`src/rtl/tube_host_master.sv`:
```
// Host-side initiator for the Tube ULA host port: turns simple commands into PHI2 bus cycles,
// polling the channel status register before data transfers, and synchronises the Tube IRQ.
module tube_host_master #(
  parameter int PHI2_HALF = 4,
  parameter int POLL_MAX  = 255
) (
  input  logic       clk,
  input  logic       h_rst_b,
  input  logic       cmd_valid,
  output logic       cmd_ready,
  input  logic [1:0] cmd_op,
  input  logic [1:0] cmd_chan,
  input  logic [7:0] cmd_data,
  output logic       rsp_valid,
  output logic [7:0] rsp_data,
  output logic       rsp_err,
  output logic       h_phi2,
  output logic       h_cs_b,
  output logic       h_rdnw,
  output logic [2:0] h_addr,
  output logic [7:0] h_data_o,
  output logic       h_data_oe,
  input  logic [7:0] h_data_i,
  input  logic       h_irq_b,
  output logic       host_irq
);

  typedef enum logic [2:0] {S_IDLE, S_LOW, S_HIGH, S_HOLD, S_GAP, S_RESP} state_t;

  localparam int HW = (PHI2_HALF <= 2) ? 1 : $clog2(PHI2_HALF);
  localparam int PW = (POLL_MAX <= 1) ? 1 : $clog2(POLL_MAX + 1);
  localparam logic [HW-1:0] HALF_LAST = HW'(PHI2_HALF - 1);
  localparam logic [PW-1:0] POLL_LIM  = PW'(POLL_MAX);

  state_t        state, state_n;
  logic [HW-1:0] phase_cnt;
  logic [PW-1:0] poll_cnt, poll_nxt;
  logic [1:0]    op_q, chan_q;
  logic [7:0]    data_q, rd_q;
  logic          is_poll, accept, last_half, wr_cycle, cond_met, poll_limit, in_bus;
  logic [2:0]    bus_addr;
  logic          irq_s1;

  assign last_half  = (phase_cnt == HALF_LAST);
  // Only the data transfer of op00 and the control write drive the bus; everything else reads.
  assign wr_cycle   = !is_poll && !op_q[0];
  assign cond_met   = op_q[0] ? rd_q[7] : rd_q[6];
  assign poll_nxt   = poll_cnt + PW'(1);
  assign poll_limit = (POLL_MAX != 0) && (poll_nxt == POLL_LIM);
  assign in_bus     = (state == S_LOW) || (state == S_HIGH) || (state == S_HOLD);

  always_comb begin
    bus_addr = {chan_q, 1'b1};
    if (is_poll || op_q == 2'b11) bus_addr = {chan_q, 1'b0};
    else if (op_q == 2'b10)       bus_addr = 3'b000;
  end

  always_ff @(posedge clk or negedge h_rst_b) begin
    if (!h_rst_b) state <= S_IDLE;
    else          state <= state_n;
  end

  always_comb begin
    state_n   = state;
    accept    = 1'b0;
    cmd_ready = 1'b0;
    rsp_valid = 1'b0;
    h_phi2    = 1'b0;
    h_cs_b    = 1'b1;
    h_rdnw    = 1'b1;
    h_addr    = 3'b000;
    h_data_o  = 8'h00;
    h_data_oe = 1'b0;
    if (in_bus) begin
      h_cs_b = 1'b0;
      h_rdnw = !wr_cycle;
      h_addr = bus_addr;
    end
    case (state)
      S_IDLE: begin
        cmd_ready = 1'b1;
        if (cmd_valid) begin
          accept  = 1'b1;
          state_n = S_LOW;
        end
      end
      S_LOW:  if (last_half) state_n = S_HIGH;
      S_HIGH: begin
        h_phi2    = 1'b1;
        h_data_o  = wr_cycle ? data_q : 8'h00;
        h_data_oe = wr_cycle;
        if (last_half) state_n = S_HOLD;
      end
      // Data and enable stay put one clk past the PHI2 fall, where the Tube latches writes.
      S_HOLD: begin
        h_data_o  = wr_cycle ? data_q : 8'h00;
        h_data_oe = wr_cycle;
        state_n   = S_GAP;
      end
      S_GAP:  state_n = (is_poll && (cond_met || !poll_limit)) ? S_LOW : S_RESP;
      S_RESP: begin
        rsp_valid = 1'b1;
        state_n   = S_IDLE;
      end
      default: state_n = S_IDLE;
    endcase
  end

  always_ff @(posedge clk or negedge h_rst_b) begin
    if (!h_rst_b) begin
      phase_cnt <= '0;
      poll_cnt  <= '0;
      op_q      <= 2'b00;
      chan_q    <= 2'b00;
      data_q    <= 8'h00;
      rd_q      <= 8'h00;
      is_poll   <= 1'b0;
      rsp_data  <= 8'h00;
      rsp_err   <= 1'b0;
    end else begin
      phase_cnt <= ((state == S_LOW || state == S_HIGH) && !last_half) ? phase_cnt + HW'(1) : '0;
      if (accept) begin
        op_q     <= cmd_op;
        chan_q   <= cmd_chan;
        data_q   <= cmd_data;
        is_poll  <= !cmd_op[1];
        poll_cnt <= '0;
      end
      if (state == S_HIGH && last_half && !wr_cycle) rd_q <= h_data_i;
      // Outcome of the cycle just finished is settled in the gap clk.
      if (state == S_GAP) begin
        if (!is_poll) begin
          rsp_err  <= 1'b0;
          rsp_data <= op_q[0] ? rd_q : data_q;
        end else if (cond_met) begin
          is_poll <= 1'b0;
        end else begin
          poll_cnt <= poll_nxt;
          if (poll_limit) begin
            rsp_err  <= 1'b1;
            rsp_data <= rd_q;
          end
        end
      end
      if (state == S_RESP) poll_cnt <= '0;
    end
  end

  always_ff @(posedge clk or negedge h_rst_b) begin
    if (!h_rst_b) begin
      irq_s1   <= 1'b0;
      host_irq <= 1'b0;
    end else begin
      irq_s1   <= !h_irq_b;
      host_irq <= irq_s1;
    end
  end

endmodule

```
`config.mk`:
```
export PLATFORM = ihp-sg13g2
export DESIGN_NAME = tube_host_master
export DESIGN_NICKNAME = d
export VERILOG_FILES = /design/src/rtl/tube_host_master.sv
export SDC_FILE = /design/constraint.sdc
export NUM_CORES = 1
export LEC_CHECK = 0
export ABC_AREA = 1
export ABC_CLOCK_PERIOD_IN_PS = 1300
export BUFFER_PORTS_ARGS = -buffer_cell sg13g2_buf_2
export CORE_MARGIN = 17
export CORE_UTILIZATION = 23
export CTS_CLUSTER_SIZE = 6
export DETAILED_ROUTE_END_ITERATION = 7
export SLEW_MARGIN = 20
export SYNTH_ARGS = -nofsm -noshare
export SYNTH_HDL_FRONTEND = slang
export SYNTH_SLANG_ARGS = --single-unit
```
`constraint.sdc`:
```
create_clock -name clk -period 1.3 [get_ports clk]
set_input_delay 0.065 -clock clk [delete_from_list [all_inputs] [get_ports clk]]
set_output_delay 0.065 -clock clk [all_outputs]
set_load 0.1 [all_outputs]
```
---- Word level (Yosys, flattened, before mapping) ----
Index checks and enable logic that the tools add are counted.
operators by class
  muxes and demuxes ....................... 36
  equal/unequal tests ..................... 14
  reductions and logical operators ........ 20
  add/subtract/negate cells ............... 2
operators with widths
  cell                                                                     count
  8-bit two-way mux                                                        11
  3-bit two-way mux                                                        7
  1-bit two-way mux                                                        16
  3-bit one-hot mux with 5 select lines                                    1
  8-bit by 1-bit adder with 8-bit output, second input constant            1
  8-bit equality test, second input constant                               1
  2-bit inequality test, second input constant                             4
  1-bit zero test                                                          7
  2-bit equality test, second input constant                               3
  3-bit by 2-bit equality test with 1-bit output, second input constant    2
  3-bit equality test, second input constant                               2
  3-bit AND reduction                                                      2
  1-bit logical AND                                                        5
  1-bit logical OR                                                         4
  3-bit by 1-bit equality test with 1-bit output, second input constant    1
  3-bit zero test                                                          1
  2-bit by 1-bit adder with 2-bit output, second input constant            1
  2-bit two-way mux                                                        1
  2-bit by 1-bit inequality test with 1-bit output, second input constant  1
  2-bit OR reduction                                                       1
word-level totals
  word-level logic and storage cells ...... 84
  register bits ........................... 45
  input port bits ......................... 24
  output and inout bits ................... 27

---- Logic depth before layout (Yosys ltp) ----
  depth in word-level cells ............... 7
  mapped depth ............................ 9
  depth with buffers taken out ............ 9

---- Worst setup path before layout ----
Ideal clock, no wire load.
  path kind ............................... register to output
  from .................................... reg state[1]
  to ...................................... out h_addr[0]
  path buffers ............................ 0
  cell stages (with the launch flop) ...... 3
  slack ................................... -0.760 ns
  data arrival time ....................... 1.995 ns
  required time ........................... 1.235 ns
  cells stage by stage .................... dfrbpq_1 > o21ai_1 > nor3_1
on the way
  cells in the longest elaborated chain, start to end .. 4
  elaborated cells between the ends (all ways) .. 6
  classes of those cells .................. 3 x eq/ne; 1 x mux; 2 x reduce/logical
RTL lines
  element                                                                                                                  line  text
  start: declaration                                                                                                       35    state_t state, state_n;
  start signal: assignment                                                                                                 60    else state <= state_n;
  3-bit by 1-bit equality test with 1-bit output / 3-bit by 2-bit equality test with 1-bit output (equally long branches)  50    assign in_bus = (state == S_LOW) || (state == S_HIGH) || (state == S_HOLD);
  1-bit logical OR                                                                                                         50
  1-bit logical OR *                                                                                                       50
  3-bit two-way mux *                                                                                                      74    if (in_bus) begin
  end: declaration                                                                                                         20    output logic [2:0] h_addr,
Mark *: on every way between the ends. The rest lies on a longest branch, timed or not.

---- Worst setup path after layout ----
  from .................................... reg state[1]
  to ...................................... out h_data_o[6]
on the way
  cells in the longest elaborated chain, start to end .. 3
  elaborated cells between the ends (all ways) .. 4
  classes of those cells .................. 2 x eq/ne; 1 x mux; 1 x reduce/logical
RTL lines
  element                                         line  text
  3-bit by 2-bit equality test with 1-bit output  79    case (state)
  2-bit OR reduction (no source line) *           n/a
  8-bit two-way mux *                             n/a
  end: declaration                                21    output logic [7:0] h_data_o,
Marks and branches as above.

==> flow_summary.ini <==
[status]
status = finished clean

[power_and_ir_drop]
power_density_mw_per_mm2 = 1140
power_leakage_nw = 722
vdd_drop_max_mv = 10.1

[yosys]
synth_cell_types = 23
synth_flop_cell = dfrbpq_1
syn-num-nets = 260
yosysTopAreaCellShare_pct = 56.6
avgSynthCellArea_um2 = 16.5
ys_seq_area_share_pct = 56.6
synth_area_mm2 = 0.00390
netlist_top_cells_area = dfrbpq_1 (57%), nand2_1 (5.8%), a21oi_1 (5.4%)
synth_top_area_cell = dfrbpq_1
synth_warnings = 1
ys_seq_elements = 45
syn_inst = 236

[grt]
grt_pass1_vias = 1910
grt_pass1_wl_um = 12800
grt_use_total_pct = 4.38
grt_overflow = 0
grt_max_degree = 9
antenna_found_initial = 0

[routing]
top_layer_used = Metal4
wl_per_cell_um = 24.7
drtIter0Drc = 82
dr.pass1.iters = 7
drc = 0
antenna_left = 0
viasPerCell = 5.48
dr_wl_metal3_um = 3480
drt-total-wl_um = 8210
metal2Wirelength_um = 4590
metal4_length_um = 136
vias = 1825

[die]
die-area_mm2 = 0.0270
std_cell_rows = 33
die_height_um = 164
nWellTaps = 0
start_util_pct = 24.1
chipWidth_um = 164
io_pins = 51
coreArea_mm2 = 0.0162

[clock_tree]
clockBufferDepth = 2
cts_root_buf = buf_4
htreeDepth = 3
clock-sinks = 45
clk_latency_ps = 240
cts_made_buffers = 9
path_clk_slew_ps = 50
cts_tree = built

[setup_path]
worst_setup_path_end_kind = output pin
path_class = flop to output pin
critPathMaxFanout = 8
r2r_cells = 8
cp-start-kind = flop
cp.arrival_ps = 1130
cp.required_ps = 1240
r2r_slack_ps = 150

[sta]
fin_crit_sh_pct = 91.6
min_period_ps = 1190
max_freq_mhz = 840
drv_fanout = 0
drv_slew = 0
final_hold_viol_count = 0
fin_skew_ps = 7.38
setup_viol = 0
holdWs_ps = 13.9
rsz0062_at_grt = false
worst_pin_slew_ps = 237
max-slew-margin-rel_pct = 90.5

[layout]
syn_to_final_growth_pct = 28.4
layout-drive-gt1-share_pct = 30.9
final_common_cell = buf_2
nets = 352
final_area_mm2 = 0.00500
fillCellCount = 1089
regArea_mm2 = 0.00221
final_cell_mix = buf_2 (46), dfrbpq_1 (42), nand2_1 (30), inv_1 (29), buf_1 (25)
multi_input_area_mm2 = 0.00152
antennaDiodeCount = 0

[placed_design]
io_buffers = 50
dp_hpwl_um = 6730
gp_congestion = 0.488
placed_area_mm2 = 0.00454

[job]
cap_violations = 0

[worst_hold_path]
hold_class = input pin to flop
worstHoldPathCells = 3
## cell type report
| type | count | area share (%) |
|---|---|---|
| clock buffers | 13 | 3.19 |
| clock inverters | 3 | 0.326 |
| inverters | 30 | 3.48 |
| multi-input cells | 155 | 30.3 |
| flip-flops and latches | 45 | 44.2 |
| repair buffers | 87 | 18.5 |
## routing by layer
layer	track usage [%]	vias to the layer above
Metal1	-	992
Metal2	11.5	813
Metal3	6.52	20
Metal4	0.0678	0
Metal5	0	-
## repair_timing
item,CTS,global route
endpoints found under the setup margin,6,11
hold buffers,5,6
pin swaps,0,1
resized for setup,8,9
endpoints found under the hold margin,5,6
setup buffers,0,1
## Yosys cell counts, types with 2 or more instances
master and n:
inv_1 28, dfrbpq_1 45, nand3_1 14, o21ai_1 17, nand2_1 31, buf_4 2
buf_2 3, nand2_2 10, nor2b_1 3, nor3_2 5, nor3_1 6, nand2b_1 2
nor2_1 26, mux2_1 9, nor2_2 5, a21oi_1 23
## power breakdown
part           switching, mW  internal (mW)
Combinational           1.67          0.647
Sequential             0.221           2.56
Clock                  0.325          0.296
## stage by stage
stage / setup slack, ps / std cells / TNS (ps) / util [%] / total power [mW]
after floorplan: -444 / 236 / -6640 / - / 4.48
after global placement: 216 / 305 / 0 / 28.1 / 5.01
after detailed placement: 164 / 305 / 0 / 28.1 / 5.05
after CTS: 1.64 / 326 / 0 / 30.0 / 5.70
after global routing: 2.30 / 333 / 0 / 30.9 / 6.01
final: 110 / 333 / 0 / 30.9 / 5.72
## logic make-up (layout without fill, tap and decap cells)
logic type | Yosys count | count (layout) | share of synthesized area [%]
compound gates | 40 | 40 | 9.31
buf+inv | 36 | 133 | 6.01
flops | 45 | 45 | 56.6
mux | 9 | 9 | 4.19
simple gates | 106 | 106 | 23.9
## critical path, stage by stage, from the launching register on
cell	delay, ps
dfrbpq_2	240
nor2b_1	120
inv_1	100
buf_2	140
nor2_1	90
buf_4	190
## state kept, by name (all words and copies together), names as in the netlist, 2 cells and up
register,count
rd_q,8
data_q,8
poll_cnt,8
chan_q,2
state,3
rsp_data,8
op_q,2
phase_cnt,2
## path summary, 6_finish.rpt
path                        startpoint          end
hold / removal             h_data_i[3]      rd_q[3]
hold reg to reg                 irq_s1     host_irq
min in group asynchronous      h_rst_b  poll_cnt[6]
setup reg to reg              state[1]      rd_q[4]
max in group asynchronous      h_rst_b    data_q[4]
setup / recovery              state[1]  h_data_o[6]
Note: power is estimated with default switching activity, not from simulation.
